This run uses the IHP SG13G2 PDK with a modified .lib file. The gates' delay, capacitance and power values were changed, so the results differ from those of the original IHP SG13G2. The other PDK files (.lef, .gds, wire RC) are unchanged.

--- config.mk ---
export PLATFORM = ihp-sg13g2
export DESIGN_NAME = fifo_wr_arbiter_flat
export DESIGN_NICKNAME = d
export VERILOG_FILES = /design/src/rtl/fifo_arb_pkg.sv /design/src/rtl/fifo_wr_arbiter_if.sv /design/src/rtl/fifo_wr_arbiter_rr_pick.sv /design/src/rtl/fifo_wr_arbiter.sv /design/src/flat_wrapper.sv
export SDC_FILE = /design/constraint.sdc
export NUM_CORES = 1
export LEC_CHECK = 0
export ABC_AREA = 1
export BUFFER_PORTS_ARGS = -buffer_cell sg13g2_buf_4
export CAP_MARGIN = 25
export CELL_PAD_IN_SITES_DETAIL_PLACEMENT = 1
export CELL_PAD_IN_SITES_GLOBAL_PLACEMENT = 2
export CORE_MARGIN = 20
export CORE_UTILIZATION = 27
export DETAILED_ROUTE_END_ITERATION = 16
export LIB_FILES = /design/modified/sg13g2_stdcell_typ_1p20V_25C.lib
export PLACE_DENSITY_LB_ADDON = 0.08
export SYNTH_ARGS = -nofsm -noshare
export SYNTH_HDL_FRONTEND = slang
export SYNTH_SLANG_ARGS = --single-unit
--- constraint.sdc ---
create_clock -name clk -period 1.4 [get_ports clk]
set_input_delay 0.28 -clock clk [delete_from_list [all_inputs] [get_ports clk]]
set_output_delay 0.28 -clock clk [all_outputs]
set_load 0.005 [all_outputs]
--- src/rtl/fifo_arb_pkg.sv ---
// fifo_arb_pkg: shared types and defaults for the FIFO write arbiter.
package fifo_arb_pkg;
  typedef enum logic {IDLE, OWN} arb_state_e;
  localparam int NREQ_D = 4;
  localparam int DW_D = 8;
  localparam int BURST_LEN_D = 4;
  localparam int CNT_W = 16;
endpackage

--- src/rtl/fifo_wr_arbiter_if.sv ---
// fifo_wr_arbiter_if: requester handshake and FIFO write-side signals of the arbiter.
interface fifo_wr_arbiter_if import fifo_arb_pkg::*; #(parameter int NREQ = NREQ_D, parameter int DW = DW_D);
  logic [NREQ-1:0] req_valid;
  logic [NREQ*DW-1:0] req_data;
  logic [NREQ-1:0] req_ready;
  logic [NREQ-1:0] grant;
  logic busy;
  logic fifo_wr_en;
  logic [DW-1:0] fifo_data_in;
  logic fifo_full;
  modport master (input req_valid, req_data, fifo_full, output req_ready, grant, busy, fifo_wr_en, fifo_data_in);
  modport slave (output req_valid, req_data, fifo_full, input req_ready, grant, busy, fifo_wr_en, fifo_data_in);
endinterface

--- src/rtl/fifo_wr_arbiter_rr_pick.sv ---
// fifo_arb_rr_pick: combinational round-robin picker searching upward from last+1.
module fifo_arb_rr_pick import fifo_arb_pkg::*; #(
  parameter int NREQ = NREQ_D,
  localparam int IW = $clog2(NREQ)
) (
  input  logic [NREQ-1:0] req,
  input  logic [IW-1:0]   last,
  output logic [NREQ-1:0] win,
  output logic [IW-1:0]   idx,
  output logic            any
);
  localparam logic [NREQ-1:0] ONE = {{(NREQ-1){1'b0}}, 1'b1};
  always_comb begin
    idx = '0;
    for (int i = NREQ; i >= 1; i--)
      if (req[(int'(last) + i) % NREQ]) idx = IW'((int'(last) + i) % NREQ);
    any = |req;
    win = any ? ONE << idx : '0;
  end
endmodule

--- src/rtl/fifo_wr_arbiter.sv ---
// fifo_wr_arbiter: round-robin burst-limited arbiter sharing one FIFO write port.
// Optional per-requester beat and stall statistics under FIFO_ARB_STATS_EN.
module fifo_wr_arbiter import fifo_arb_pkg::*; #(
  parameter int NREQ = NREQ_D,
  parameter int DW = DW_D,
  parameter int BURST_LEN = BURST_LEN_D
) (
  input logic clk,
  input logic rstn,
  fifo_wr_arbiter_if.master bus
`ifdef FIFO_ARB_STATS_EN
  ,
  output logic [NREQ*CNT_W-1:0] beat_count,
  output logic [CNT_W-1:0] stall_cycles
`endif
);
  localparam int IW = $clog2(NREQ);
  localparam int CW = $clog2(BURST_LEN + 1);
  arb_state_e state, state_nxt;
  logic [IW-1:0] owner, last_owner, pick_idx;
  logic [NREQ-1:0] pick_win, grant_q;
  logic [CW-1:0] beat_cnt;
  logic pick_any, own, own_valid, beat, rel;
  fifo_arb_rr_pick #(.NREQ(NREQ)) u_pick (
    .req(bus.req_valid), .last(last_owner), .win(pick_win), .idx(pick_idx), .any(pick_any)
  );
  assign own = state == OWN;
  assign own_valid = bus.req_valid[owner];
  assign beat = own & own_valid & !bus.fifo_full;
  // A dropped valid forfeits the grant even while the FIFO is full.
  assign rel = own & (!own_valid | (beat & beat_cnt == CW'(BURST_LEN - 1)));
  always_comb state_nxt = own ? (rel ? IDLE : OWN) : (pick_any ? OWN : IDLE);
  always_ff @(posedge clk or negedge rstn)
    if (!rstn) state <= IDLE;
    else state <= state_nxt;
  always_ff @(posedge clk or negedge rstn)
    if (!rstn) begin
      owner <= '0;
      last_owner <= IW'(NREQ - 1);
      beat_cnt <= '0;
      grant_q <= '0;
    end else if (!own) begin
      if (pick_any) begin
        owner <= pick_idx;
        grant_q <= pick_win;
        beat_cnt <= '0;
      end
    end else if (rel) begin
      last_owner <= owner;
      grant_q <= '0;
    end else if (beat) beat_cnt <= beat_cnt + CW'(1);
  assign bus.grant = grant_q;
  assign bus.busy = own;
  assign bus.fifo_wr_en = beat;
  assign bus.req_ready = (own & !bus.fifo_full) ? grant_q : '0;
  assign bus.fifo_data_in = own ? bus.req_data[int'(owner)*DW +: DW] : '0;
`ifdef FIFO_ARB_STATS_EN
  logic [CNT_W-1:0] bc [NREQ];
  for (genvar g = 0; g < NREQ; g++) begin : g_cnt
    always_ff @(posedge clk or negedge rstn)
      if (!rstn) bc[g] <= '0;
      else if (beat && owner == IW'(g) && bc[g] != '1) bc[g] <= bc[g] + CNT_W'(1);
    assign beat_count[g*CNT_W +: CNT_W] = bc[g];
  end
  always_ff @(posedge clk or negedge rstn)
    if (!rstn) stall_cycles <= '0;
    else if (own && own_valid && bus.fifo_full && stall_cycles != '1) stall_cycles <= stall_cycles + CNT_W'(1);
`endif
endmodule

--- src/flat_wrapper.sv ---
// flat-port wrapper written by rule: the top's interface ports become plain ports
module fifo_wr_arbiter_flat import fifo_arb_pkg::*;
#(
  parameter int NREQ = NREQ_D,
  parameter int DW = DW_D,
  parameter int BURST_LEN = BURST_LEN_D
)
  (clk, rstn, bus_req_valid, bus_req_data, bus_fifo_full, bus_req_ready, bus_grant, bus_busy, bus_fifo_wr_en, bus_fifo_data_in);
  fifo_wr_arbiter_if #(.NREQ(NREQ), .DW(DW)) bus_i ();
  input logic clk;
  input logic rstn;
  input wire logic [$bits(bus_i.req_valid)-1:0] bus_req_valid;
  input wire logic [$bits(bus_i.req_data)-1:0] bus_req_data;
  input wire logic [$bits(bus_i.fifo_full)-1:0] bus_fifo_full;
  output wire logic [$bits(bus_i.req_ready)-1:0] bus_req_ready;
  output wire logic [$bits(bus_i.grant)-1:0] bus_grant;
  output wire logic [$bits(bus_i.busy)-1:0] bus_busy;
  output wire logic [$bits(bus_i.fifo_wr_en)-1:0] bus_fifo_wr_en;
  output wire logic [$bits(bus_i.fifo_data_in)-1:0] bus_fifo_data_in;
  assign bus_i.req_valid = bus_req_valid;
  assign bus_i.req_data = bus_req_data;
  assign bus_i.fifo_full = bus_fifo_full;
  assign bus_req_ready = bus_i.req_ready;
  assign bus_grant = bus_i.grant;
  assign bus_busy = bus_i.busy;
  assign bus_fifo_wr_en = bus_i.fifo_wr_en;
  assign bus_fifo_data_in = bus_i.fifo_data_in;
  fifo_wr_arbiter #(.NREQ(NREQ), .DW(DW), .BURST_LEN(BURST_LEN)) u_core (.clk(clk), .rstn(rstn), .bus(bus_i));
endmodule
--- ihp-sg13g2_excerpts/config.mk ---
# From ihp-sg13g2/config.mk (excerpt)
# The design's config.mk overrides what is set with ?=.
export DONT_USE_CELLS += \
sg13g2_lgcp_1 \
sg13g2_sighold \
sg13g2_slgcp_1 \
sg13g2_dfrbp_2
export MIN_ROUTING_LAYER    ?= Metal2
export MAX_ROUTING_LAYER    ?= Metal5
--- ihp-sg13g2_excerpts/tech.lef ---
# From ihp-sg13g2/lef/sg13g2_tech.lef (excerpt)
LAYER Metal1
  TYPE ROUTING ;
  DIRECTION HORIZONTAL ;
  PITCH 0.42 ;
  WIDTH 0.16 ;
END Metal1
LAYER Metal2
  TYPE ROUTING ;
  DIRECTION VERTICAL ;
  PITCH 0.48 ;
  WIDTH 0.20 ;
END Metal2
LAYER Metal3
  TYPE ROUTING ;
  DIRECTION HORIZONTAL ;
  PITCH 0.42 ;
  WIDTH 0.20 ;
END Metal3
LAYER Metal4
  TYPE ROUTING ;
  DIRECTION VERTICAL ;
  PITCH 0.48 ;
  WIDTH 0.20 ;
END Metal4
LAYER Metal5
  TYPE ROUTING ;
  DIRECTION HORIZONTAL ;
  PITCH 0.42 ;
  WIDTH 0.20 ;
END Metal5
# From ihp-sg13g2/lef/sg13g2_stdcell.lef (excerpt)
SITE CoreSite
  CLASS CORE ;
  SIZE 0.48 BY 3.78 ;
END CoreSite
--- ihp-sg13g2_excerpts/setRC.tcl ---
# From ihp-sg13g2/setRC.tcl (excerpt)
# Resistance in kohm and capacitance in pF, per um of wire. Final timing uses extracted values instead.
set_layer_rc -layer Metal2 -resistance 2.53519E-03 -capacitance 1.69121E-04
set_layer_rc -layer Metal3 -resistance 1.54329E-03 -capacitance 1.82832E-04
set_layer_rc -layer Metal4 -resistance 6.31424E-04 -capacitance 1.66454E-04
set_layer_rc -layer Metal5 -resistance 6.84051E-04 -capacitance 8.57431E-05
set_wire_rc -signal -resistance 2.07259E-03 -capacitance 1.73072E-04
set_wire_rc -clock -resistance 2.48603E-03 -capacitance 1.44812E-04
--- ihp-sg13g2_excerpts/modified/cells.lib ---
/* modified .lib: these are not the original PDK's values */
/* An excerpt, not the whole library; the values are the modified ones that the flow read. Cells:
   for some kinds of gate, the type with the most total area after synthesis of the first run. Some
   cells of the worst setup path after synthesis of the first run are included. Some of that path's
   arcs have their delay table, with only the index points near the path's slews and loads. The
   other tables are samples, cut to their first index points. Other cells, attributes and tables are
   omitted. */
/* /design/modified/sg13g2_stdcell_typ_1p20V_25C.lib (modified) */
library (sg13g2_stdcell_typ_1p20V_25C) {
  delay_model : table_lookup;
  capacitive_load_unit (1,pf);
  leakage_power_unit : "1pW";
  time_unit : "1ns";
  voltage_unit : "1V";
  input_threshold_pct_fall : 50;
  input_threshold_pct_rise : 50;
  nom_voltage : 1.2;
  output_threshold_pct_fall : 50;
  output_threshold_pct_rise : 50;
  slew_lower_threshold_pct_fall : 20;
  slew_lower_threshold_pct_rise : 20;
  slew_upper_threshold_pct_fall : 80;
  slew_upper_threshold_pct_rise : 80;
  power_lut_template (POWER_7x7ds1) {
    variable_1 : input_transition_time;
    variable_2 : total_output_net_capacitance;
  }
  lu_table_template (TIMING_DELAY_7x7ds1) {
    variable_1 : input_net_transition;
    variable_2 : total_output_net_capacitance;
  }
  power_lut_template (passive_POWER_7x1ds1) {
    variable_1 : input_transition_time;
  }
  cell (sg13g2_a21oi_1) {
    area : 9.072;
    cell_leakage_power : 124.78;
    pin (Y) {
      direction : "output";
      function : "!((A1*A2)+B1)";
      timing () {
        related_pin : "A1";
        timing_sense : negative_unate;
        timing_type : combinational;
        cell_rise (TIMING_DELAY_7x7ds1) {
          index_1 ("0.0186, 0.0966, 0.174");
          index_2 ("0.001, 0.0234, 0.039");
          values ( \
            "0.0652052, 0.248397, 0.373543", \
            "0.10098, 0.293515, 0.41925", \
            "0.120564, 0.331448, 0.458783" \
          );
        }
      }
    }
    pin (A1) {
      direction : "input";
      capacitance : 0.00319476;
    }
    pin (A2) {
      direction : "input";
      capacitance : 0.00323246;
    }
    pin (B1) {
      direction : "input";
      capacitance : 0.00305099;
    }
  }
  cell (sg13g2_buf_8) {
    area : 23.5872;
    cell_leakage_power : 775.813;
    pin (X) {
      direction : "output";
      function : "A";
      timing () {
        related_pin : "A";
        timing_sense : positive_unate;
        timing_type : combinational;
        cell_rise (TIMING_DELAY_7x7ds1) {
          index_1 ("0.0186, 0.0966, 0.174");
          index_2 ("0.001, 0.1872");
          values ( \
            "0.0765424, 0.176334", \
            "0.12834, 0.229742", \
            "0.162038, 0.266131" \
          );
        }
      }
    }
    pin (A) {
      direction : "input";
      capacitance : 0.00830881;
    }
  }
  cell (sg13g2_dfrbpq_1) {
    area : 48.9888;
    cell_leakage_power : 592.199;
    pin (Q) {
      direction : "output";
      function : "IQ";
      timing () {
        related_pin : "CLK";
        timing_sense : non_unate;
        timing_type : rising_edge;
        cell_rise (TIMING_DELAY_7x7ds1) {
          index_1 ("0.0186, 0.0966");
          index_2 ("0.001, 0.0234, 0.039");
          values ( \
            "0.214147, 0.303532, 0.362875", \
            "0.26562, 0.355792, 0.415294" \
          );
        }
      }
    }
    pin (CLK) {
      direction : "input";
      capacitance : 0.00409913;
      internal_power () {
        rise_power (passive_POWER_7x1ds1) {
          index_1 ("0.0186, 0.0966, 0.174");
          values ( \
            "0.00806416, 0.00778216, 0.00780144" \
          );
        }
      }
    }
    pin (D) {
      direction : "input";
      capacitance : 0.00210104;
    }
    pin (RESET_B) {
      direction : "input";
      capacitance : 0.00752826;
    }
    ff (IQ,IQN) {
      clear : "RESET_B'";
      clocked_on : "CLK";
      next_state : "D";
    }
  }
  cell (sg13g2_inv_1) {
    area : 5.4432;
    cell_leakage_power : 66.1534;
    pin (Y) {
      direction : "output";
      function : "!(A)";
      timing () {
        related_pin : "A";
        timing_sense : negative_unate;
        timing_type : combinational;
        cell_rise (TIMING_DELAY_7x7ds1) {
          index_1 ("0.0186, 0.0966");
          index_2 ("0.001, 0.0234, 0.039");
          values ( \
            "0.0255002, 0.105272, 0.15889", \
            "0.0493934, 0.15795, 0.213704" \
          );
        }
      }
    }
    pin (A) {
      direction : "input";
      capacitance : 0.00283878;
    }
  }
  cell (sg13g2_nand2_1) {
    area : 7.2576;
    cell_leakage_power : 59.3093;
    pin (Y) {
      direction : "output";
      function : "!(A*B)";
      timing () {
        related_pin : "A";
        timing_sense : negative_unate;
        timing_type : combinational;
        cell_fall (TIMING_DELAY_7x7ds1) {
          index_1 ("0.0186, 0.0966");
          index_2 ("0.001, 0.0234, 0.039");
          values ( \
            "0.0253254, 0.104279, 0.157822", \
            "0.0444622, 0.139103, 0.193349" \
          );
        }
      }
      internal_power () {
        related_pin : "B";
        rise_power (POWER_7x7ds1) {
          index_1 ("0.0186, 0.0966, 0.174");
          index_2 ("0.001, 0.0234");
          values ( \
            "0.0013427, 0.00144426", \
            "0.0012377, 0.00135056", \
            "0.00131778, 0.00130811" \
          );
        }
      }
    }
    pin (A) {
      direction : "input";
      capacitance : 0.0032611;
    }
    pin (B) {
      direction : "input";
      capacitance : 0.00336528;
    }
  }
  cell (sg13g2_nor2_1) {
    area : 7.2576;
    cell_leakage_power : 68.8265;
    pin (Y) {
      direction : "output";
      function : "!(A+B)";
      timing () {
        related_pin : "A";
        timing_sense : negative_unate;
        timing_type : combinational;
        cell_rise (TIMING_DELAY_7x7ds1) {
          index_1 ("0.0186, 0.0966, 0.174");
          index_2 ("0.001, 0.0234");
          values ( \
            "0.0457232, 0.18848", \
            "0.0715156, 0.222404", \
            "0.0855301, 0.252004" \
          );
        }
      }
    }
    pin (A) {
      direction : "input";
      capacitance : 0.00325353;
    }
    pin (B) {
      direction : "input";
      capacitance : 0.00312339;
    }
  }
  cell (sg13g2_o21ai_1) {
    area : 9.072;
    cell_leakage_power : 93.7136;
    pin (Y) {
      direction : "output";
      function : "!((A1+A2)*B1)";
      timing () {
        related_pin : "A1";
        timing_sense : negative_unate;
        timing_type : combinational;
        cell_fall (TIMING_DELAY_7x7ds1) {
          index_1 ("0.0186, 0.0966, 0.174");
          index_2 ("0.001, 0.0234, 0.039");
          values ( \
            "0.0500501, 0.152695, 0.222584", \
            "0.0790692, 0.190679, 0.261074", \
            "0.0970769, 0.222802, 0.295977" \
          );
        }
      }
      timing () {
        related_pin : "A2";
        timing_sense : negative_unate;
        timing_type : combinational;
        cell_rise (TIMING_DELAY_7x7ds1) {
          index_1 ("0.0186, 0.0966");
          index_2 ("0.001, 0.0234, 0.039");
          values ( \
            "0.0631625, 0.233673, 0.349635", \
            "0.0949292, 0.272151, 0.388493" \
          );
        }
      }
      internal_power () {
        related_pin : "B1";
        rise_power (POWER_7x7ds1) {
          index_1 ("0.0186, 0.0966, 0.174");
          index_2 ("0.001, 0.0234");
          values ( \
            "0.0012946, 0.00168719", \
            "0.00117737, 0.00150676", \
            "0.00129071, 0.00139619" \
          );
        }
      }
    }
    pin (A1) {
      direction : "input";
      capacitance : 0.00445045;
    }
    pin (A2) {
      direction : "input";
      capacitance : 0.00440959;
    }
    pin (B1) {
      direction : "input";
      capacitance : 0.00423671;
    }
  }
  cell (sg13g2_xnor2_1) {
    area : 14.5152;
    cell_leakage_power : 126.599;
    pin (Y) {
      direction : "output";
      function : "!(A^B)";
      timing () {
        related_pin : "A";
        timing_sense : non_unate;
        timing_type : combinational;
        cell_rise (TIMING_DELAY_7x7ds1) {
          index_1 ("0.0186, 0.0966, 0.174");
          index_2 ("0.001, 0.0234, 0.039");
          values ( \
            "0.0429729, 0.147268, 0.218314", \
            "0.0647309, 0.172681, 0.244014", \
            "0.0782473, 0.19463, 0.26658" \
          );
        }
      }
    }
    pin (A) {
      direction : "input";
      capacitance : 0.00640884;
    }
    pin (B) {
      direction : "input";
      capacitance : 0.00580067;
    }
  }
}
(results with the modified .lib)
# [After elaboration in Yosys (flattened, before gate mapping)]
# Cells that the tools add are included.
[word_totals] register_bits=12 input_bits=39 wordCells=74
[op_classes] add_sub_neg=5 magnitude_cmp=5 n_eq_ne=4 shift=2 muxes=30 n_bitwise=11 n_reduce_logical=12
[ops] op="32-bit by 6-bit indexed part select with 8-bit output" n=1
[ops] op="3-bit by 4-bit < comparator with 1-bit output, second input constant" n=4
[ops] op="4-bit two-way mux" n=4
[ops] op="1-bit two-way mux" n=12
[ops] op="3-bit two-way mux" n=4
[ops] op="1-bit binary-select mux with 2-bit select" n=5
[ops] op="2-bit two-way mux" n=4
[ops] op="8-bit two-way mux" n=1
[ops] op="2-bit OR reduction" n=4
[ops] op="2-bit inequality test, second input constant" n=3
[ops] op="2-bit AND reduction" n=3
[ops] op="1-bit AND" n=5
[ops] op="2-bit by 1-bit adder with 2-bit output, second input constant" n=2
[ops] op="2-bit adder, second input constant" n=2
[ops] op="1-bit AND, first input constant" n=4
[ops] op="4-bit OR reduction" n=1
[ops] op="1-bit by 2-bit left shift with 4-bit output, first input constant" n=1
[ops] op="3-bit by 1-bit adder with 3-bit output, second input constant" n=1
[ops] op="3-bit by 2-bit equality test with 1-bit output, second input constant" n=1
[ops] op="2-bit by 3-bit < comparator with 1-bit output, second input constant" n=1
[ops] op="3-bit AND reduction" n=1
[ops] op="1-bit logical NOT" n=2
[ops] op="2-bit nonzero test" n=1
[ops] op="1-bit NOT" n=1
[ops] op="1-bit OR" n=1

# [Logic depth before layout (Yosys ltp)]
# Gate-level depths: netlist of the first run.
[depth] ltp_word=13 mapped_depth=10 mapped_depth_nobuf=10

# [Hierarchy]
# From an unflattened synthesis of the first run, not the netlist that was laid out.
[hier_totals] cells_unflattened=205 area_unflattened_um2=2302.5
[by_module_without_submodules] module="fifo_wr_arbiter" instances=1 cells_each=149 area_per_inst_um2=1812.6 seq_area_each_um2=587.9
[by_module_without_submodules] module="fifo_arb_rr_pick" instances=1 cells_each=56 area_per_inst_um2=489.9 seq_area_each_um2=0.0

# [Worst setup path before layout of the first run]
# Ideal clock, no wire load.
[synth_path] path_kind="reg-to-output" from="reg u_core.owner[0]" to="out bus_fifo_data_in[6]" arrival_time_ns=0.831 t_required_ns=1.120 slack_ns=0.289 stages_incl_launch_ff=7 n_path_buf=2 cell_sequence="dfrbpq_1 -> buf_8 -> buf_8 -> o21ai_1 -> o21ai_1 -> nand2_1 -> inv_1"
[synth_via] elab_chain_cells=2
[synth_rtl] element="start: declaration" line_no="fifo_wr_arbiter.sv:20" text="logic [IW-1:0] owner, last_owner, pick_idx;"
[synth_rtl] element="start signal: assignment" line_no="fifo_wr_arbiter.sv:44" text="owner <= pick_idx;"
[synth_rtl] element="32-bit by 6-bit indexed part select with 8-bit output" line_no="fifo_wr_arbiter.sv:56" text="assign bus.fifo_data_in = own ? bus.req_data[int'(owner)*DW +: DW] : '0;"
[synth_rtl] element="8-bit two-way mux" line_no="fifo_wr_arbiter.sv:56"
[synth_rtl] element="end: declaration" line_no="flat_wrapper.sv:19" text="output wire logic [$bits(bus_i.fifo_data_in)-1:0] bus_fifo_data_in;"
# Every way passes these cells.

# [Final worst setup path of the first run]
[layout_path] from="reg u_core.owner[0]" to="out bus_fifo_data_in[7]"
# The elaborated chain is that of the path after synthesis.

# [Use of the excerpt's cells after synthesis of the first run]
[synth_cell_usage] cell="dfrbpq_1" n=12 total_area_um2=587.9
[synth_cell_usage] cell="nand2_1" n=64 total_area_um2=464.5
[synth_cell_usage] cell="o21ai_1" n=20 total_area_um2=181.4
[synth_cell_usage] cell="inv_1" n=20 total_area_um2=108.9
[synth_cell_usage] cell="nor2_1" n=10 total_area_um2=72.6
[synth_cell_usage] cell="buf_8" n=3 total_area_um2=70.8
[synth_cell_usage] cell="a21oi_1" n=3 total_area_um2=27.2
[synth_cell_usage] cell="xnor2_1" n=1 total_area_um2=14.5
[synth_cell_usage] cell="types not in the excerpt (13)" n=74 total_area_um2=740.3
[synth_cell_usage] cell="all cells" n=207 total_area_um2=2268.0

# [Worst setup path after synthesis of the first run, arc by arc]
# Ideal clock, no wire load.
[synth_path_start] path_kind="reg-to-output" launch_clk_at_ns=0.0000
[synth_path_arcs] cell="dfrbpq_1" arc="CLK to Q" edges="rise to rise" in_slew_ns=0.0000 load_pF=0.0198 cell_delay_ns=0.2766 t_out_ns=0.2766
[synth_path_arcs] cell="buf_8" arc="A to X" edges="rise to rise" in_slew_ns=0.1221 load_pF=0.0502 cell_delay_ns=0.1665 t_out_ns=0.4430
[synth_path_arcs] cell="buf_8" arc="A to X" edges="rise to rise" in_slew_ns=0.0579 load_pF=0.0365 cell_delay_ns=0.1218 t_out_ns=0.5649
[synth_path_arcs] cell="o21ai_1" arc="A1 to Y" edges="rise to fall" in_slew_ns=0.0454 load_pF=0.0042 cell_delay_ns=0.0750 t_out_ns=0.6398
[synth_path_arcs] cell="o21ai_1" arc="A2 to Y" edges="fall to rise" in_slew_ns=0.0509 load_pF=0.0033 cell_delay_ns=0.0942 t_out_ns=0.7340
[synth_path_arcs] cell="nand2_1" arc="A to Y" edges="rise to fall" in_slew_ns=0.0798 load_pF=0.0028 cell_delay_ns=0.0476 t_out_ns=0.7816
[synth_path_arcs] cell="inv_1" arc="A to Y" edges="fall to rise" in_slew_ns=0.0432 load_pF=0.0050 cell_delay_ns=0.0489 t_out_ns=0.8305
[synth_path_end] arrival_time_ns=0.8305 t_required_ns=1.1200 slack_ns=0.2895

(results with the modified .lib)
==> results of run 1 <==
## through the flow
step                utilization, %  cell area, µm²  total power, mW  instances  TNS (ns)
CTS                          40.30            3195            2.443        276   -0.7657
global placement             38.83            3079            2.163        271         0
detailed placement           38.83            3079            2.177        271         0
finish                       42.65            3382            2.684        281   -0.5627
global route                 42.65            3382            2.936        281    -1.670
floorplan                        -            2268            1.631        207         0
## sequential cells by signal (all words and copies together) (netlist names)
signal / count
u_core.bus.busy: 1
u_core.bus.grant: 4
u_core.beat_cnt: 3
u_core.owner: 2
u_core.last_owner: 2
## timing repair
item | CTS | global route
resized for setup | 13 | 22
pin swaps | 0 | 2
gates cloned | 0 | 0
endpoints found under the setup margin | 13 | 13
setup buffers | 2 | 5
## worst reg2reg max path, stage by stage (launching register included)
cell and delay (ns):
dfrbpq_2 0.33, inv_4 0.10, buf_16 0.13, nand2_1 0.04, nand3_1 0.04, nand2_2 0.06, nor2_2 0.10, buf_1 0.13
nand2b_2 0.05, nand2_2 0.05, inv_2 0.05, o21ai_1 0.08
## cells in the mapped netlist
library cell / instances / share of area (%)
xor2_1: 1 / 0.64
nor2b_1: 4 / 1.6
nand2_1: 64 / 20
nand4_1: 1 / 0.48
buf_8: 3 / 3.1
nor2_2: 2 / 0.96
inv_2: 4 / 1.3
buf_2: 2 / 0.80
xnor2_1: 1 / 0.64
dfrbpq_1: 12 / 26
nand3_1: 25 / 10
nor2_1: 10 / 3.2
nand2_2: 11 / 5.3
o21ai_1: 20 / 8.0
nand2b_1: 18 / 7.2
buf_16: 1 / 2.0
inv_4: 3 / 1.4
a21oi_1: 3 / 1.2
nand2b_2: 1 / 0.64
buf_1: 1 / 0.32
inv_1: 20 / 4.8
## power breakdown
group          switching, mW  total [mW]  internal [mW]
Clock                 0.0896       0.172         0.0824
Sequential             0.101       0.579          0.478
Combinational           1.02        1.93          0.915
Total                   1.21        2.68           1.48
## layout by cell type (no fill, tap or decap)
cell / synthesis / final
a21oi_1: 3 / 2
a21oi_2: 0 / 1
buf_1: 1 / 12
buf_16: 1 / 2
buf_2: 2 / 4
buf_4: 0 / 53
buf_8: 3 / 10
dfrbpq_1: 12 / 9
dfrbpq_2: 0 / 3
inv_1: 20 / 12
inv_2: 4 / 10
inv_4: 3 / 5
nand2_1: 64 / 63
nand2_2: 11 / 12
nand2b_1: 18 / 18
nand2b_2: 1 / 1
nand3_1: 25 / 25
nand4_1: 1 / 1
nor2_1: 10 / 10
nor2_2: 2 / 2
nor2b_1: 4 / 4
o21ai_1: 20 / 20
xnor2_1: 1 / 1
xor2_1: 1 / 1
## cell families (layout without fill, tap and decap cells)
family	count (synthesis)	after routing	share of synthesized area [%]
DFF	12	12	25.92
buffers and inverters	34	108	13.76
and+or+nand+nor	136	136	49.84
xor gates and xnor gates	2	2	1.280
AOI/OAI and AO/OA	23	23	9.200
## routing by layer
metal	vias up	part of all wire (%)	GRT usage [%]
Metal3	8	43	7.795
Metal2	626	56	12.34
Metal5	-	0	0
Metal1	800	-	-
Metal4	0	0.34	0
## final cells by class
type | instances | area, µm² | area share [%]
flip-flops and latches | 12 | 593.3 | 17.54
clock buffers | 3 | 43.55 | 1.288
inverters | 27 | 192.3 | 5.687
multi-input cells | 161 | 1377 | 40.72
repair buffers | 78 | 1176 | 34.76
## worst paths after layout
path	start	endpoint	slack, ns
max	u_core.owner[0]	bus_fifo_data_in[7]	-0.08
min	rstn	u_core.beat_cnt[2]	0.36
max reg2reg	u_core.owner[0]	u_core.beat_cnt[1]	0.07
min reg2reg	u_core.beat_cnt[2]	u_core.beat_cnt[2]	0.40
max in group asynchronous	rstn	u_core.last_owner[0]	0.78
min in group clk	u_core.beat_cnt[2]	u_core.beat_cnt[2]	0.40
==> flow_summary.yaml, run 1 <==
status:
  status: "complete, but fails checks"
  violations: "setup timing"
sta:
  whs_ns: 0.3593
  finalCritPeriodShare_pct: 105.7
  maxSlewViolCount: 0
  drv_fanout: 0
  fin_crit_ns: 1.480
  fin_ws_ns: -0.08005
  rsz0062_at_grt: "yes"
  max_slew_margin_pct: 91.16
  timing_hold_violations_final: 0
  skew_ns: 0.002327
  tightest_slew_ns: 0.2216
  fmax_ghz: 0.6757
  setup_viol: 9
floorplanning:
  die-area_um2: 17330
  nWellTaps: 0
  core_region_area_um2: 7929
  die_w_um: 131.7
  boundaryPins: 57
  die_h_um: 131.7
  initial_utilization_pct: 28.60
  core.rowCount: 23
clocking:
  clockBufferDepth: 2
  cts_buffers: 3
  cts_tree: "done"
  cts-root-buf: "buf_4"
  clock_latency_ns: 0.25
  numClockSinks: 12
  cts_htree_levels: 1
  path_clk_slew_ns: 0.07
  holdBufCountCts: 0
pwr:
  vdd.ir_drop.worst_mv: 5.697
  leakage_nw: 308.1
  p_per_area_nw_per_um2: 793.6
grt:
  grt_max_degree: 9
  grt_pass1_wl_mm: 9.842
  grt.total_usage_pct: 4.894
  antenna_found_initial: 0
  grt-ovfl-total: 0
  grt_pass1_vias: 1593
logic_synthesis:
  synth_fp_nets: 246
  syn_area_um2: 2268
  ys_seq_area_share_pct: 25.92
  yosysWarnings: 1
  netlist_instances: 207
  synth_cell_types: 21
  ys_ff_latch: 12
  syn_area_per_cell_um2: 10.96
final_layout:
  diodes: 0
  area_growth_pct: 49.12
  nNetsFinal: 322
  n_fill_cell: 623
  drive_gt1_share_pct: 36.65
setup_path:
  cp-end-kind: "output port"
  crit_fanout: 8
  critPathBufInv: 4
  worstPathRequired_ns: 1.12
  max_stage_delay_ns: 0.34
  crit_slowest_cell: "dfrbpq_2"
  crit_chain: "inv_4 -> buf_16 -> nand2b_1 -> nand3_1 -> o21ai_1 -> nand2_1 -> inv_2 -> buf_8"
  start_kind: "flop"
  crit_arrival_ns: 1.20
  cp.depth: 8
  worst-setup-path-type: "flop to output port"
  reg2regPathDepth: 11
  cp_top_family: "buffers and inverters"
drt:
  avgViaCountPerCell: 5.103
  wl_metal2_mm: 3.471
  wl_metal4_um: 21
  routed_wirelength_mm: 6.153
  drc: 0
  antenna_left: 0
  dr_wl_metal3_mm: 2.661
  drtIter0Drc: 56
  wire_per_inst_um: 21.90
  vias: 1434
  first_pass_iters: 4
placement:
  port_buffers: 56
  place_hpwl_mm: 5.294
  place_congestion: 0.5173
  dp_slack_ns: 0.07394
min_path:
  hold_path.class: "input port to asynchronous set/reset pin"
run:
  cap_violations: 0
No activity file was read; power rests on OpenSTA's default activity.
==> run 2: changes to the inputs <==
- CORE_UTILIZATION: 27 -> 28
- SYNTH_HIERARCHICAL: not set -> 1
(results with the modified .lib)
==> run 2 against run 1 <==
  * The flow still finishes with violations (setup timing)
  * Synthesized cell count shrank 0.97%
  * Critical path depth is 2 lower
  * Sequential power fell by 4.7%
  * Sequential share of layout area down 0.20 points
  * Die area down 1.5%
  * Routed wire length up 0.83%
  * Clock power barely moved
  * Setup slack got worse by 0.013 ns
  * Sequential cell count is the same
  * Highest routed layer unchanged
  * Critical endpoint is now bus_fifo_data_in[4]
  * Global-route usage rose by 0.23 points
  * Largest cell class unchanged
  * Clock-buffer cell count stayed put
  * Area after synthesis up 1.5%
==> flow_summary.yaml, run 2 <==
status:
  status: "complete, but fails checks"
  violations: "setup timing"
final_layout:
  multi_input_area_um2: 1361
  largest_reg_flops: 4
  regArea_um2: 591.5
  finish.utilization_pct: 43.48
  area_growth_pct: 48.15
  mostFrequentLayoutCells: "nand2_1 (56), buf_4 (52), nand3_1 (23)"
  n_fill_cell: 611
  drive_gt1_share_pct: 40.50
  final_common_cell: "nand2_1"
  nNetsFinal: 320
  stdcell_count: 279
  diodes: 0
floorplanning:
  core_region_area_um2: 7845
  die-area_um2: 17080
  die_h_um: 130.7
  nWellTaps: 0
  die_w_um: 130.7
  initial_utilization_pct: 29.35
  boundaryPins: 57
  core.rowCount: 23
grt:
  grt_pass1_vias: 1628
  antenna_found_initial: 0
  grt.total_usage_pct: 5.127
  grt-ovfl-total: 0
  grt_max_degree: 9
  grt_pass1_wl_mm: 10.13
drt:
  routed_wirelength_mm: 6.204
  drc: 0
  wire_per_inst_um: 22.24
  first_pass_iters: 4
  antenna_left: 0
  drtIter0Drc: 32
  avgViaCountPerCell: 5.104
  vias: 1424
clocking:
  numClockSinks: 12
  cts_buffers: 3
  cts_tree: "done"
  cts-root-buf: "buf_4"
  clock_latency_ns: 0.25
  clockBufferDepth: 2
  path_clk_slew_ns: 0.07
  cts_htree_levels: 1
logic_synthesis:
  netlist_instances: 205
  yosys.area.top_type: "dfrbpq_1"
  synth_fp_nets: 244
  ys_seq_area_share_pct: 25.53
  ys_ff_latch: 12
  syn_area_um2: 2302
  synth.top_cell.area_share_pct: 25.53
  yosysMostFrequentCell: "nand2_1"
  ys.flop_type: "dfrbpq_1"
  synth_common_cells: "nand2_1 (59), nand3_1 (23), inv_1 (20), nand2b_1 (19), o21ai_1 (19)"
  synth_cell_types: 21
  syn_area_per_cell_um2: 11.23
  ys_top_cells_by_area: "dfrbpq_1 (26%), nand2_1 (19%), nand3_1 (9.1%)"
  yosysWarnings: 5
setup_path:
  start_kind: "flop"
  max_stage_delay_ns: 0.38
  crit_fanout: 8
  crit_slowest_cell: "dfrbpq_2"
  crit_arrival_ns: 1.21
  cp-end-kind: "output port"
  worstPathRequired_ns: 1.12
  worst-setup-path-type: "flop to output port"
  crit_chain: "buf_8 -> o21ai_1 -> o21ai_1 -> nand2_1 -> inv_2 -> buf_8"
run:
  cap_violations: 0
pwr:
  switchingPower_mw: 1.280
  p_int_mw: 1.566
  combPwrFrac_pct: 74.6
  leakage_nw: 303.2
  clkPwrFrac_pct: 6.0
  power_frac_seq_pct: 19.4
  total_power_mw: 2.846
  vdd.ir_drop.worst_mv: 5.139
  p_per_area_nw_per_um2: 834.3
  p_sw_share_pct: 44.98
sta:
  fmax_ghz: 0.6698
  drv_fanout: 0
  setup_viol: 9
  fin_ws_ns: -0.09290
  timing_hold_violations_final: 0
  maxSlewViolCount: 0
  whs_ns: 0.3279
  skew_ns: 0.004878
  max_slew_margin_pct: 91.75
  rsz0062_at_grt: "yes"
  tightest_slew_ns: 0.2069
  fin_crit_ns: 1.493
  finalCritPeriodShare_pct: 106.6
placement:
  dp.cells: 267
  port_buffers: 56
  place_congestion: 0.5433
  place_hpwl_mm: 5.168
min_path:
  hold_path.class: "input port to asynchronous set/reset pin"
## run 2: cell type report
class                           count  area share [%]
Inverter                           27           5.957
Clock buffer                        3           1.277
Multi-Input combinational cell    158           39.89
Sequential cell                    12           17.34
Timing Repair Buffer               79           35.53
## run 2: cells by family (layout without fill, tap and decap cells)
family / after synthesis / after routing / share of synthesized area (%)
xor gates and xnor gates: 1 / 1 / 0.6304
buffers and inverters: 35 / 109 / 16.00
and+or+nand+nor: 138 / 138 / 50.35
AOI/OAI and AO/OA: 19 / 19 / 7.486
DFF: 12 / 12 / 25.53
## run 2: worst paths after layout
| kind | start | end | slack (ns) | cells after the start |
|---|---|---|---|---|
| max | u_core/owner[0] | bus_fifo_data_in[4] | -0.09 | 6 |
| min | rstn | u_core/bus.grant[0] | 0.33 | 1 |
| max reg2reg | u_core/owner[0] | u_core/last_owner[1] | 0.01 | 11 |
| min reg2reg | u_core/last_owner[1] | u_core/last_owner[1] | 0.39 | 2 |
| max in group asynchronous | rstn | u_core/bus.grant[2] | 0.73 | 2 |
| min in group clk | u_core/last_owner[1] | u_core/last_owner[1] | 0.39 | 2 |
## run 2: metal layers
metal   part of all wire, %  GRT usage [%]  routed length, µm  up-vias
Metal1                    -              -                  -      792
Metal3                   47          8.626               2897        2
Metal2                   53          12.31               3305      630
Metal4                0.016              0                  1        0
Metal5                    0              0                  0        -
## run 2: power groups by stage
stage	Combinational (mW)	Clock [mW]	Sequential [mW]
final	2.12	0.172	0.552
after detailed placement	1.79	0	0.545
after floorplan	1.27	0	0.525
after global placement	1.79	0	0.545
after CTS	2.13	0.177	0.549
after global routing	2.38	0.189	0.566
## run 2: timing repair
| action | 4_1_cts | 5_1_grt |
|---|---|---|
| gates resized for setup | 31 | 9 |
| setup endpoints to repair | 13 | 25 |
| hold buffers | 0 | 0 |
| pin swaps | 25 | 17 |
| setup buffers | 12 | 3 |
## run 2: per-stage QoR
| step | area (µm²) | setup TNS, ns | setup slack [ns] |
|---|---|---|---|
| 2_1_floorplan | 2302 | 0 | 0.2441 |
| 3_3_place_gp | 3095 | 0 | 0.03659 |
| 3_5_place_dp | 3095 | 0 | 0.03323 |
| 4_1_cts | 3402 | -1.305 | -0.1197 |
| 5_1_grt | 3411 | -2.442 | -0.1926 |
| 6_report | 3411 | -0.7355 | -0.09290 |
## run 2: worst max-delay path: cells and delay by family, from the launching register on
kind / cells / cell delay (ns)
buffers and inverters: 3 / 0.32
flip-flops: 1 / 0.38
AND/OR/NAND/NOR: 1 / 0.07
AO/OA/AOI/OAI: 2 / 0.18
==> run 3: changes to the inputs <==
- clock period: 1.4 -> 1.7 ns (I/O delays scaled with it)
(results with the modified .lib)
==> run 3 against run 2 <==
  * The flow now finishes without violations
  * Sequential cell count unchanged
  * Via count down 3.4%
  * Utilization down 4.0 points
  * Critical path depth unchanged
  * Clock-buffer cell count unchanged
  * Largest cell class unchanged
  * Largest power group unchanged
  * Sequential power down 17%
  * Sequential share of layout area up 1.7 points
  * Highest routed layer unchanged
  * Die area unchanged
  * Final area down 9.1%
  * Routed wire length down 3.5%
  * Clock power down 17%
==> flow_summary.yaml, run 3 (synthesis gave the netlist of run 2 again) <==
final_layout:
  drive_gt1_share_pct: 34.57
  design_area_um2: 3099
  final_common_cell: "buf_4"
  nNetsFinal: 310
  mostFrequentLayoutCells: "buf_4 (62), nand2_1 (59), nand3_1 (23)"
  n_fill_cell: 620
  largest_reg_flops: 4
  area_growth_pct: 34.59
  regArea_um2: 591.5
  multi_input_area_um2: 1346
  diodes: 0
min_path:
  hold_path.class: "input port to asynchronous set/reset pin"
placement:
  place_hpwl_mm: 5.113
  place_congestion: 0.5387
  placed_area_um2: 3012
  port_buffers: 56
grt:
  grt_max_degree: 9
  grt-ovfl-total: 0
  grt_pass1_wl_mm: 9.496
  grt.total_usage_pct: 4.815
  antenna_found_initial: 0
  grt_pass1_vias: 1575
pwr:
  p_sw_share_pct: 49.12
  combPwrFrac_pct: 69.6
  p_int_mw: 1.007
  vdd.ir_drop.worst_mv: 6.894
  p_per_area_nw_per_um2: 638.9
  total_power_mw: 1.980
  power_frac_seq_pct: 23.2
  clkPwrFrac_pct: 7.2
  leakage_nw: 317.4
  switchingPower_uw: 972.5
sta:
  drv_fanout: 0
  skew_ns: 0.0008089
  tightest_slew_ns: 0.2558
  finalCritPeriodShare_pct: 94.36
  fmax_ghz: 0.6234
  rsz0062_at_grt: "yes"
  fin_setup_tns_ns: 0
  timing_hold_violations_final: 0
  maxSlewViolCount: 0
  max_slew_margin_pct: 89.80
  fin_crit_ns: 1.604
  setup_viol: 0
clocking:
  cts_htree_levels: 1
  clock_latency_ns: 0.25
  holdBufCountCts: 0
  cts-root-buf: "buf_4"
  path_clk_slew_ns: 0.07
  cts_buffers: 3
  clockBufferDepth: 2
  numClockSinks: 12
  cts_tree: "done"
drt:
  drc: 0
  drtIter0Drc: 29
  first_pass_iters: 4
  vias: 1376
  wire_per_inst_um: 22.25
  antenna_left: 0
  avgViaCountPerCell: 5.115
  routed_wirelength_mm: 5.985
setup_path:
  r2r_slack_ns: 0.36
  crit_fanout: 6
  r2r_end: "u_core/bus.grant[3]"
  reg2reg_from: "u_core/last_owner[0]"
  cp-end-kind: "output port"
  start_kind: "flop"
  worstPathRequired_ns: 1.36
  crit_arrival_ns: 1.26
  reg2regPathDepth: 12
  worst-setup-path-type: "flop to output port"
floorplanning:
  core.rowCount: 23
  nWellTaps: 0
  initial_utilization_pct: 29.35
  core_region_area_um2: 7845
  die-area_um2: 17080
  boundaryPins: 57
  die_w_um: 130.7
  die_h_um: 130.7
run:
  cap_violations: 0
status:
  status: "finished, final reports clean"
## run 3: worst max-delay path, stage by stage (launching register included)
cell and delay, ns:
dfrbpq_2 0.36, buf_2 0.21, o21ai_1 0.11, o21ai_1 0.11, nand2_1 0.06, inv_1 0.05
buf_4 0.12
## run 3: how the worst max path moves through the flow
stage / startpoint / endpoint / slack, ns / cells past startpoint
after global placement: u_core/owner[0] / bus_fifo_data_in[6] / 0.20 / 6
after floorplan: u_core/owner[0] / bus_fifo_data_in[5] / 0.48 / 6
final: u_core/owner[0] / bus_fifo_data_in[3] / 0.1 / 6
after CTS: u_core/bus.busy / bus_fifo_wr_en / 0.004 / 5
after global routing: u_core/owner[0] / bus_fifo_data_in[2] / -0.008 / 6
after detailed placement: u_core/owner[0] / bus_fifo_data_in[3] / 0.18 / 6
## run 3: layout make-up
cell class | count | share of cell area, %
Inverter | 27 | 5.855
Multi-Input combinational cell | 158 | 43.44
Clock buffer | 3 | 1.405
Sequential cell | 12 | 19.09
Timing Repair Buffer | 69 | 30.21
## run 3: power groups by stage
stage	clock network (mW)	logic (mW)	registers, mW
floorplan	0	1.05	0.432
global placement	0	1.37	0.464
detailed placement	0	1.37	0.466
CTS	0.148	1.38	0.463
global route	0.159	1.57	0.472
finish	0.142	1.38	0.460
## run 3: layer usage
metal	routed length, µm	track usage (%)
Metal2	3263	11.60
Metal3	2711	8.074
Metal4	10	0
Metal5	0	0
## run 3: timing repair
action                                  4_1_cts  5_1_grt
setup buffers                                 0        2
endpoints found under the hold margin         0        0
resized for setup                             4        6
gates cloned                                  0        0
endpoints found under the setup margin        9       13
## run 3: stage by stage
stage | setup WS (ns) | hold WS [ns] | utilization, % | std cells
finish | 0.09586 | 0.3764 | 39.50 | 269
global route | -0.008108 | 0.3643 | 39.50 | 269
CTS | 0.003621 | 0.3682 | 39.08 | 267
detailed placement | 0.1761 | 0.3609 | 38.39 | 264
global placement | 0.1975 | 0.3544 | 38.39 | 264
floorplan | 0.4841 | 0.3393 | - | 205
